$ cat config.mk
export PLATFORM = asap7
export DESIGN_NAME = run_controller
export DESIGN_NICKNAME = d
export VERILOG_FILES = /design/src/rtl/run_ctrl_pkg.sv /design/src/rtl/sat_counter.sv /design/src/rtl/run_controller.sv
export SDC_FILE = /design/constraint.sdc
export NUM_CORES = 1
export LEC_CHECK = 0
export BUFFER_PORTS_ARGS = -buffer_cell BUFx4_ASAP7_75t_R
export CORE_ASPECT_RATIO = 0.5
export CORE_MARGIN = 1
export CORE_UTILIZATION = 64
export CORNER = WC
export CTS_BUF_LIST = BUFx8_ASAP7_75t_R BUFx16f_ASAP7_75t_R
export DETAILED_ROUTE_END_ITERATION = 16
export HOLD_SLACK_MARGIN = 12.0
export PLACE_DENSITY_LB_ADDON = 0.15
export SLEW_MARGIN = 20
export SYNTH_ARGS = -nofsm -noshare
export SYNTH_HDL_FRONTEND = slang
export SYNTH_HIERARCHICAL = 1
export SYNTH_MINIMUM_KEEP_SIZE = 0
export SYNTH_SLANG_ARGS = --single-unit
$ cat constraint.sdc
# times in ps, capacitances in fF
create_clock -name clk -period 1852 [get_ports clk]
set_input_delay 92.6 -clock clk [delete_from_list [all_inputs] [get_ports clk]]
set_output_delay 92.6 -clock clk [all_outputs]
set_load 5 [all_outputs]
$ cat src/rtl/run_ctrl_pkg.sv
// run_ctrl_pkg: state encoding and status codes shared by the run controller.
package run_ctrl_pkg;
  localparam logic [2:0] S_IDLE       = 3'd0;
  localparam logic [2:0] S_RESET_HOLD = 3'd1;
  localparam logic [2:0] S_RUN        = 3'd2;
  localparam logic [2:0] S_DRAIN      = 3'd3;
  localparam logic [2:0] S_DUMP       = 3'd4;
  localparam logic [2:0] S_DONE       = 3'd5;
  localparam logic [1:0] ST_NONE      = 2'b00;
  localparam logic [1:0] ST_COMPLETE  = 2'b01;
  localparam logic [1:0] ST_TIMEOUT   = 2'b10;
endpackage

$ cat src/rtl/sat_counter.sv
// sat_counter: clearable up-counter that sticks at all-ones instead of wrapping.
module sat_counter #(
  parameter int CNT_W = 32
) (
  input  logic             clk,
  input  logic             rst,
  input  logic             clr_i,
  input  logic             en_i,
  output logic [CNT_W-1:0] q_o,
  output logic [CNT_W-1:0] nxt_o
);
  logic [CNT_W-1:0] count_q;
  assign nxt_o = (&count_q) ? count_q : count_q + CNT_W'(1);
  assign q_o   = count_q;
  always_ff @(posedge clk or posedge rst)
    if (rst) count_q <= '0;
    else if (clr_i) count_q <= '0;
    else if (en_i) count_q <= nxt_o;
endmodule

$ cat src/rtl/run_controller.sv
// run_controller: sequences core reset, run, drain and state dump for one run,
// stopping on core completion or on a cycle limit.
module run_controller
  import run_ctrl_pkg::*;
#(
  parameter int NCORE        = 1,
  parameter int CNT_W        = 32,
  parameter int RST_CYCLES   = 4,
  parameter int DRAIN_CYCLES = 2,
  parameter int DONE_MODE    = 0
) (
  input  logic             clk,
  input  logic             reset,
  input  logic             start,
  input  logic [CNT_W-1:0] run_limit,
  input  logic [NCORE-1:0] core_done,
  output logic             core_reset,
  output logic             dump_req,
  output logic             finish,
  output logic [CNT_W-1:0] cycle_count,
  output logic [1:0]       status
);
  localparam logic [7:0] RST_LOAD   = 8'(RST_CYCLES - 1);
  localparam logic [7:0] DRAIN_LOAD = 8'((DRAIN_CYCLES == 0) ? 0 : DRAIN_CYCLES - 1);
  logic [2:0]       state_q, state_d;
  logic [7:0]       tmr_q, tmr_d;
  logic [CNT_W-1:0] limit_q, limit_d, cnt_nxt;
  logic [NCORE-1:0] seen_q, seen_d, seen_all;
  logic [1:0]       status_q, status_d;
  logic             core_reset_q, dump_req_q, finish_q, go, complete, timeout;
  sat_counter #(.CNT_W(CNT_W)) u_cnt (
    .clk  (clk),
    .rst  (reset),
    .clr_i(go),
    .en_i (state_q == S_RUN),
    .q_o  (cycle_count),
    .nxt_o(cnt_nxt)
  );
  // timeout compares the post-increment count, so a limit of N stops with count N
  always_comb begin
    go       = start && (state_q == S_IDLE || state_q == S_DONE);
    seen_all = seen_q | core_done;
    complete = (DONE_MODE != 0) ? |seen_all : &seen_all;
    timeout  = (limit_q != '0) && (cnt_nxt == limit_q);
    state_d  = state_q;
    tmr_d    = tmr_q;
    limit_d  = limit_q;
    seen_d   = seen_q;
    status_d = status_q;
    case (state_q)
      S_IDLE, S_DONE: if (go) begin
        state_d  = S_RESET_HOLD;
        tmr_d    = RST_LOAD;
        limit_d  = run_limit;
        seen_d   = '0;
        status_d = ST_NONE;
      end
      S_RESET_HOLD: begin
        state_d = (tmr_q == '0) ? S_RUN : S_RESET_HOLD;
        tmr_d   = tmr_q - 8'd1;
      end
      S_RUN: begin
        seen_d = seen_all;
        if (complete || timeout) begin
          status_d = complete ? ST_COMPLETE : ST_TIMEOUT;
          state_d  = (DRAIN_CYCLES == 0) ? S_DUMP : S_DRAIN;
          tmr_d    = DRAIN_LOAD;
        end
      end
      S_DRAIN: begin
        state_d = (tmr_q == '0) ? S_DUMP : S_DRAIN;
        tmr_d   = tmr_q - 8'd1;
      end
      S_DUMP:  state_d = S_DONE;
      default: state_d = S_IDLE;
    endcase
  end
  always_ff @(posedge clk or posedge reset)
    if (reset) begin
      state_q      <= S_IDLE;
      tmr_q        <= '0;
      limit_q      <= '0;
      seen_q       <= '0;
      status_q     <= ST_NONE;
      core_reset_q <= 1'b1;
      dump_req_q   <= 1'b0;
      finish_q     <= 1'b0;
    end else begin
      state_q      <= state_d;
      tmr_q        <= tmr_d;
      limit_q      <= limit_d;
      seen_q       <= seen_d;
      status_q     <= status_d;
      core_reset_q <= state_d == S_IDLE || state_d == S_RESET_HOLD || state_d == S_DONE;
      dump_req_q   <= state_d == S_DUMP;
      finish_q     <= state_d == S_DONE;
    end
  assign core_reset = core_reset_q;
  assign dump_req   = dump_req_q;
  assign finish     = finish_q;
  assign status     = status_q;
endmodule

; ---- Yosys cells after proc, flatten, opt, wreduce, memory -nomap -nowiden
; Index checks and enable logic that the tools add are counted.
[totals]
ff_bits = 81
latch_bits = 0
ramBits = 0
mem_bits_ro = 0
out_inout_bits = 37
elab_cells = 60
mem_count = 0
[classes]
addsub = 2
n_mul = 0
n_div = 0
order_cmp = 0
n_eq_ne = 11
shift = 0
n_mux = 17
bitwise = 1
n_reduce_logical = 20
[op_table]
columns = cell, count
row1 = 2-to-1 mux 32 bit, 3
row2 = "adder 32 x 1 -> 32 bit, second input constant", 1
row3 = equality test 32 bit, 1
row4 = AND reduction 32 bit, 1
row5 = nonzero test 32 bit, 1
row6 = case mux 8 bit (3 select lines), 1
row7 = 2-to-1 mux 8 bit, 2
row8 = case mux 3 bit (5 select lines), 1
row9 = "equality test 3 bit, second input constant", 4
row10 = 2-to-1 mux 3 bit, 3
row11 = zero test 8 bit, 1
row12 = 2-to-1 mux 2 bit, 4
row13 = "subtractor 8 x 1 -> 8 bit, second input constant", 1
row14 = "equality test 3 x 1 -> 1 bit, second input constant", 2
row15 = "equality test 3 x 2 -> 1 bit, second input constant", 2
row16 = zero test 3 bit, 2
row17 = AND reduction 3 bit, 2
row18 = logical OR 1 bit, 4
row19 = "!= test 2 bit, second input constant", 2
row20 = case mux 2 bit (2 select lines), 1
row21 = AND reduction 2 bit, 2
row22 = nonzero test 2 bit, 2
row23 = OR reduction 2 bit, 2
row24 = nonzero test 3 bit, 1
row25 = other kinds (4), 5

; ---- Logic depth before layout (Yosys ltp)
; Gate-level depths: netlist (run 1).
[depth]
ltp_word = 10
depth_mapped = 17
mapped_depth_nobuf = 11

; ---- Modules after synthesis
; Netlist (run 1), hierarchy kept.
[by_module_without_submodules]
columns = module, n_inst, cells_per_inst, area_each_um2, seq_area_each_um2
row1 = run_controller, 1, 268, 40.722, 18.575
row2 = sat_counter, 1, 297, 37.339, 12.131

; ---- Least setup slack after synthesis (run 1)
; Ideal clock, no wire load.
[synth_path]
kind = reg-to-reg
from = register u_cnt.count_q[0] (netlist: u_cnt/q_o[0])
to = register tmr_q[4]
setup_ps = 10.9
t_arrival_ps = 862.4
slack_ps = 978.6
stages_incl_launch_ff = 18
n_path_buf = 6
period_less_slack_ps = 873.4
cell_sequence = DFFASRHQNx1 -> BUFx6f -> OR4x1 -> BUFx6f -> OR3x1 -> BUFx6f -> OR3x1 -> OR3x1 -> BUFx2 -> NAND2x1 -> XNOR2x1 -> OR4x1 -> OR5x2 -> OR5x1 -> BUFx6f -> AO221x1 -> AO32x1 -> BUFx3
[synth_via]
elab_chain_cells = 7
word_cells_on_any_way = 8
cone_classes = add/sub: 1 / eq/ne: 2 / mux: 1 / reduce/logical: 4
[synth_rtl]
columns = item, line
row1 = start: declaration, sat_counter.sv:12  ; logic [CNT_W-1:0] count_q;
row2 = start signal: assignment, sat_counter.sv:18  ; else if (en_i) count_q <= nxt_o;
row3 = adder 32 x 1 -> 32 bit / AND reduction 32 bit (equally long branches), sat_counter.sv:13  ; assign nxt_o = (&count_q) ? count_q : count_q + CNT_W'(1);
row4 = 2-to-1 mux 32 bit (*), sat_counter.sv:13
row5 = via cnt_nxt[8], run_controller.sv:27  ; logic [CNT_W-1:0] limit_q, limit_d, cnt_nxt;
row6 = equality test 32 bit (*), run_controller.sv:44  ; timeout = (limit_q != '0) && (cnt_nxt == limit_q);
row7 = logical AND 1 bit (*), run_controller.sv:44
row8 = logical OR 1 bit (*), run_controller.sv:64  ; if (complete || timeout) begin
row9 = != test 2 bit (no line) (*), --
row10 = AND reduction 3 bit (no line) (*), --
row11 = end signal: assignment, run_controller.sv:90  ; tmr_q <= tmr_d;
row12 = end: declaration, run_controller.sv:26  ; logic [7:0] tmr_q, tmr_d;
; Mark *: on every way through the listed nets, which the timed path passes. The rest lies on a longest branch.
; A chain may end at the register's enable or synchronous reset.

; ---- Worst setup path in the final report (run 1)
[layout_path]
from = register u_cnt.count_q[0] (netlist: u_cnt/q_o[0])
to = register tmr_q[1]
; The elaborated chain is that of the path after synthesis.

==> results_dict.tcl, run 1 <==
set metrics [dict create \
    power_leakage_nw 988 \
    clk_latency_ps 78 \
    postCtsSetupBuffers 0 \
    synth_top_area_cell "DFFASRHQNx1" \
    powerDensity_mw_per_mm2 2010 \
    final.setup.tns_ps 0 \
    synth.ff_latch_count 81 \
    status "finished, final reports clean" \
    gp_congestion 0.606 \
    end_kind "flip-flop" \
    skew_ps 5.31 \
    grt-ovfl-total 0 \
    die-height_um 9.81 \
    cts-buffers-inserted 9 \
    antenna_left 0 \
    start_kind "flip-flop" \
    wl_mm 1.61 \
    vias 5618 \
    avgViaCountPerCell 7.65 \
    firstDrtPassIters 4 \
    vdd.ir_drop.worst_mv 0.786 \
    seq_area_frac_synth_pct 39.3 \
    synth.distinct_cells 38 \
    area_growth_syn_to_layout_pct 12.3 \
    antennaDiodeCount 0 \
    grt_pass1_vias 5015 \
    wl_m2_um 584 \
    synth_top_cell_area_share_pct 39.3 \
    crit_chain "OR4x1, OR3x1, NOR3x1, AND3x1, AO21x1, XNOR2x1, OR4x1, OR5x2, OR5x1, AO21x2, AOI22x1" \
    dpl.hpwl_mm 1.20 \
    drcViolationCount 0 \
    clockBufferDepth 2 \
    fin_crit_sh_pct 55.8 \
    finalCriticalPeriod_ps 1033 \
    crit_type "reg -> reg" \
    cp_slowest_cell "AND3x1" \
    m3WireLength_um 725 \
    synthTopCellsByArea "DFFASRHQNx1 39%, NAND2x1 6.9%, OA21x2 6.0%" \
    grt_max_degree 68 \
    rrSetupSlack_ps 819 \
    fmax_mhz 968 \
    whs_ps 59.0 \
    post-route-util_pct 74.6 \
    cap_viol_max_count 0 \
    final_nets 710 \
    drv_slew 0 \
    final.fill_count 614 \
    required_ps 1895 \
    pre_cts_slack_ps 832 \
    route.detailed.wl_per_inst_um 2.19 \
    syn_area_um2 78.1 \
    r2r_cells 11 \
    worstHoldEndpoint "limit_q[0]" \
    async_reset_ff_share_pct 100 \
    ios 73 \
    hold_buffers 0 \
    path_max_fanout 22 \
    r2r-end "tmr_q[1]" \
    yosysWarnings 33 \
    fin_ws_ps 819 \
    dp.cells 719 \
    path_common_cell "OR4x1" \
    grt_pass1_wl_mm 2.51 \
    worstReg2RegStart "u_cnt/q_o[0]" \
    setup-violations-final 0 \
    synth_area_per_cell_um2 0.138 \
    worst_pin_slew_ps 227 \
    core-area_um2 118 \
    drive_above_1_share_pct 32.4 \
    ctsResizeCount 0 \
    hold_viol 0 \
    worstHoldStart "run_limit[0]" \
    hp-class "in -> reg" \
    die_area_um2 173 \
    htree_levels 3 \
    relSlewSlack_pct 28.9 \
    portBuffers 72 \
    drtIter0Drc 165 \
    worstPathArrival_ps 1076 \
    clock_sinks 81 \
    cts_tree "built" \
    syn_inst 565 \
    whs_path_depth 2 \
    fp.dieW_um 17.6 \
    slowest_delay_ps 139 \
    routed-wl-m4_um 248 \
    clk_pin_slew_ps 26 \
    clockRootBuffer "BUFx8" \
    grt_usage_pct 11.5 \
    rows 28 \
    synthFlopType "DFFASRHQNx1" \
    fin_cells 734 \
    rsz0062_at_grt "false" \
    start_util_pct 66.4 \
]
## cell usage in the layout (no fill, tap or decap), types with 6 or more instances in the layout
| cell | n |
|---|---|
| AND4x1 | 7 |
| OAI21x1 | 20 |
| INVx1 | 60 |
| OA21x2 | 46 |
| OR3x1 | 14 |
| OR5x1 | 9 |
| TIEHIx1 | 81 |
| OR2x2 | 16 |
| NOR2x1 | 14 |
| XNOR2x2 | 19 |
| AO221x1 | 6 |
| AND3x1 | 6 |
| DFFASRHQNx1 | 81 |
| AO32x1 | 8 |
| BUFx4 | 72 |
| NAND2x1 | 62 |
| OA211x2 | 22 |
| BUFx8 | 9 |
| AOI211x1 | 8 |
| AND2x2 | 15 |
| XNOR2x1 | 13 |
| OR4x1 | 20 |
| AO21x1 | 35 |
## layout make-up
| type | instances | area, um2 | share of cell area [%] |
|---|---|---|---|
| tie | 81 | 3.54 | 4.04 |
| clock inverter | 6 | 0.539 | 0.615 |
| clock buffer | 9 | 1.57 | 1.80 |
| timing repair buffer | 76 | 7.68 | 8.76 |
| tap | 56 | 1.63 | 1.86 |
| multi-input combinational | 363 | 39.3 | 44.8 |
| inverter | 62 | 2.74 | 3.13 |
| sequential | 81 | 30.7 | 35.0 |
## sequential cells by signal, summed over array words and instances, names as in the netlist
| name | flops |
|---|---|
| core_reset | 1 |
| dump_req | 1 |
| finish | 1 |
| limit_q | 32 |
| seen_q | 1 |
| state_q | 3 |
| status | 2 |
| tmr_q | 8 |
| u_cnt/q_o | 32 |
## worst max-delay path: cells and delay by family (launching register included)
kind / cells / cell delay, ps
xor+xnor: 1 / 17
flops: 1 / 133
compound gates: 3 / 148
simple gates: 7 / 693
## through the flow
| stage | total power [mW] | area [um2] |
|---|---|---|
| finish | 0.176 | 87.7 |
| floorplan | 0.138 | 81.5 |
| global route | 0.181 | 87.7 |
| CTS | 0.175 | 87.7 |
| global placement | 0.145 | 85.6 |
| detailed placement | 0.146 | 85.6 |
## layer usage
metal | vias up | global-route usage [%] | share of wire, %
M7 | - | 0 | 0
M6 | 0 | 0 | 0.062
M5 | 2 | 2.77 | 2.8
M4 | 56 | 4.74 | 15
M3 | 470 | 20.3 | 45
M2 | 3052 | 29.2 | 36
M1 | 2038 | - | -
## power by group
group	internal, mW	switching, mW
sequential	0.0523	0.0174
combinational	0.0414	0.0343
clock	0.0143	0.0154
## synth_stat cells (5+ instances only)
cell	instances
OAI21x1	20
BUFx6f	14
OR4x1	20
AO32x1	8
AND3x1	6
BUFx2	35
NOR2x1	14
OR3x1	14
AOI211x1	8
AO221x1	6
BUFx3	8
XNOR2x1	13
INVx1	62
OR2x2	16
AND4x1	7
OR5x1	9
OA211x2	22
XNOR2x2	19
AND5x1	5
AND2x2	15
AO21x1	35
OA21x2	46
DFFASRHQNx1	81
NAND2x1	62
## cell families (layout without fill, tap and decap cells)
kind of cell | Yosys count | in the layout | synth area share (%)
AND/OR/NAND/NOR | 177 | 177 | 21.4
AO/OA/AOI/OAI | 154 | 154 | 22.1
buffers and inverters | 119 | 153 | 10.3
flip-flops | 81 | 81 | 39.3
XOR/XNOR | 32 | 32 | 6.82
other | 2 | 81 | 0.112
## worst max-delay path by stage
stage / start / to / slack, ps / depth (start not counted)
global route: u_cnt/q_o[0] / tmr_q[1] / 803 / 11
global placement: u_cnt/q_o[0] / tmr_q[1] / 851 / 11
floorplan: u_cnt/q_o[0] / tmr_q[4] / 979 / 17
detailed placement: u_cnt/q_o[0] / tmr_q[1] / 832 / 11
CTS: u_cnt/q_o[0] / tmr_q[1] / 833 / 11
finish: u_cnt/q_o[0] / tmr_q[1] / 819 / 11
Power figures use the tool's default switching activity.
==> run 2, diff against run 1 <==
- CORE_UTILIZATION: 64 -> 59
- clock period: 1852 -> 1002 ps (I/O delays scaled with it)
==> run 2 against run 1 <==
  * Sequential share of layout area is 0.79 points lower
  * Via count up 2.2%
  * Clock skew barely moved
  * Flip-flop and latch count is the same
  * Register-to-register slack got worse by 750 ps
  * Final cell count increased by 2.6%
  * Global-route usage down 0.23 points
  * Critical path depth is 1 higher
  * Worst setup slack lost 750 ps
  * Wire length grew 5.0%
  * Critical path type unchanged
  * Critical endpoint unchanged
==> results_dict.tcl, run 2 (synthesis results as in run 1) <==
set metrics [dict create \
    core-area_um2 127 \
    die-height_um 10.1 \
    rsz0062_at_grt "false" \
    hold_buffers 0 \
    final.setup.tns_ps 0 \
    start_kind "flip-flop" \
    clockBufferDepth 2 \
    status "finished, final reports clean" \
    die_area_um2 185 \
    worst_pin_slew_ps 223 \
    cp-startpoint "u_cnt/q_o[10]" \
    antennaDiodeCount 0 \
    switching_share_pct 37.6 \
    path_max_fanout 15 \
    fp.dieW_um 18.3 \
    ctsResizeCount 0 \
    powerDensity_mw_per_mm2 3680 \
    worstHoldStart "run_limit[0]" \
    rrSetupSlack_ps 65 \
    grt_usage_pct 11.3 \
    avgViaCountPerCell 7.63 \
    power_switching_mw 0.124 \
    fmax_mhz 1070 \
    hp-class "in -> reg" \
    r2r_cells 12 \
    p_int_mw 0.205 \
    wl_mm 1.69 \
    grt_max_degree 56 \
    whs_path_depth 2 \
    finalCriticalPeriod_ps 937 \
    vdd.ir_drop.worst_mv 1.41 \
    power_leakage_nw 1030 \
    skew_ps 5.30 \
    place_area_um2 86.7 \
    portBuffers 72 \
    hold_viol 0 \
    whs_ps 15.8 \
    htree_levels 3 \
    crit_type "reg -> reg" \
    final_cell_mix "81 x DFFASRHQNx1, 81 x TIEHIx1, 72 x BUFx4, 62 x NAND2x1, 61 x INVx1" \
    drv_slew 0 \
    ios 73 \
    grt_pass1_vias 5194 \
    rows 29 \
    fin_ws_ps 64.5 \
    final_nets 726 \
    dpl.hpwl_mm 1.27 \
    drive_above_1_share_pct 34.0 \
    clockRootBuffer "BUFx8" \
    postCtsSetupBuffers 0 \
    setup-violations-final 0 \
    cts-buffers-inserted 9 \
    worstPathArrival_ps 981 \
    relSlewSlack_pct 30.2 \
    drcViolationCount 0 \
    route.detailed.wl_per_inst_um 2.24 \
    start_util_pct 61.5 \
    drtIter0Drc 188 \
    p_seq_share_pct 38.2 \
    clk_pin_slew_ps 26 \
    grt_pass1_wl_mm 2.63 \
    clkPwrFrac_pct 17.3 \
    fin_crit_sh_pct 93.6 \
    p_comb_share_pct 44.5 \
    firstDrtPassIters 4 \
    end_kind "flip-flop" \
    clock_sinks 81 \
    grt-ovfl-total 0 \
    worstReg2RegStart "u_cnt/q_o[10]" \
    cap_viol_max_count 0 \
    design_area_um2 89.7 \
    area_growth_syn_to_layout_pct 14.9 \
    antenna_left 0 \
    clk_latency_ps 78 \
    vias 5743 \
    required_ps 1045 \
    gp_congestion 0.601 \
    pre_cts_slack_ps 80.1 \
    cts_tree "built" \
]
==> run 2: area by class of cell <==
type                    count  area [um2]
multi-input cells         363        39.3
fillers                   663        37.1
flip-flops and latches     81        30.7
repair buffers             92        9.29
tie cells                  81        3.54
inverters                  62        2.74
clock buffers              10        1.75
well taps                  58        1.69
clock inverters             6       0.714
==> run 2: path summary, 6_finish.rpt <==
path,end
max,tmr_q[1]
min,limit_q[0]
max reg2reg,tmr_q[1]
min reg2reg,tmr_q[1]
max in group asynchronous,core_reset
min in group asynchronous,limit_q[12]
==> run 2: per-stage QoR <==
step	util, %	cells	power (mW)
2_1_floorplan	-	644	0.255
3_3_place_gp	68.4	735	0.269
3_5_place_dp	68.4	735	0.270
4_1_cts	70.3	751	0.327
5_1_grt	70.7	753	0.340
6_report	70.7	753	0.330
==> run 2: power by group through the flow <==
stage	clock network [mW]	logic [mW]	registers, mW
floorplan	0	0.135	0.120
global placement	0	0.142	0.127
detailed placement	0	0.143	0.127
CTS	0.0573	0.144	0.126
global route	0.0596	0.153	0.128
finish	0.0570	0.147	0.126
==> run 2: critical path: stages, from the launching register on <==
cell and delay (ps):
DFFASRHQNx1 122, OR5x1 91, OR3x1 71, BUFx2 68, OR5x1 108, OAI21x1 31
AND2x2 39, XNOR2x1 15, OR4x1 59, OR5x2 85, OR5x1 121, AO21x2 66
AOI22x1 23
==> run 2: layer usage <==
layer  share of wire [%]  routed length [um]  track usage, %
M5                   2.8                  48            2.67
M6                     0                   0               0
M3                    45                 757            20.9
M2                    37                 630            27.5
M4                    15                 249            4.18
M7                     0                   0               0
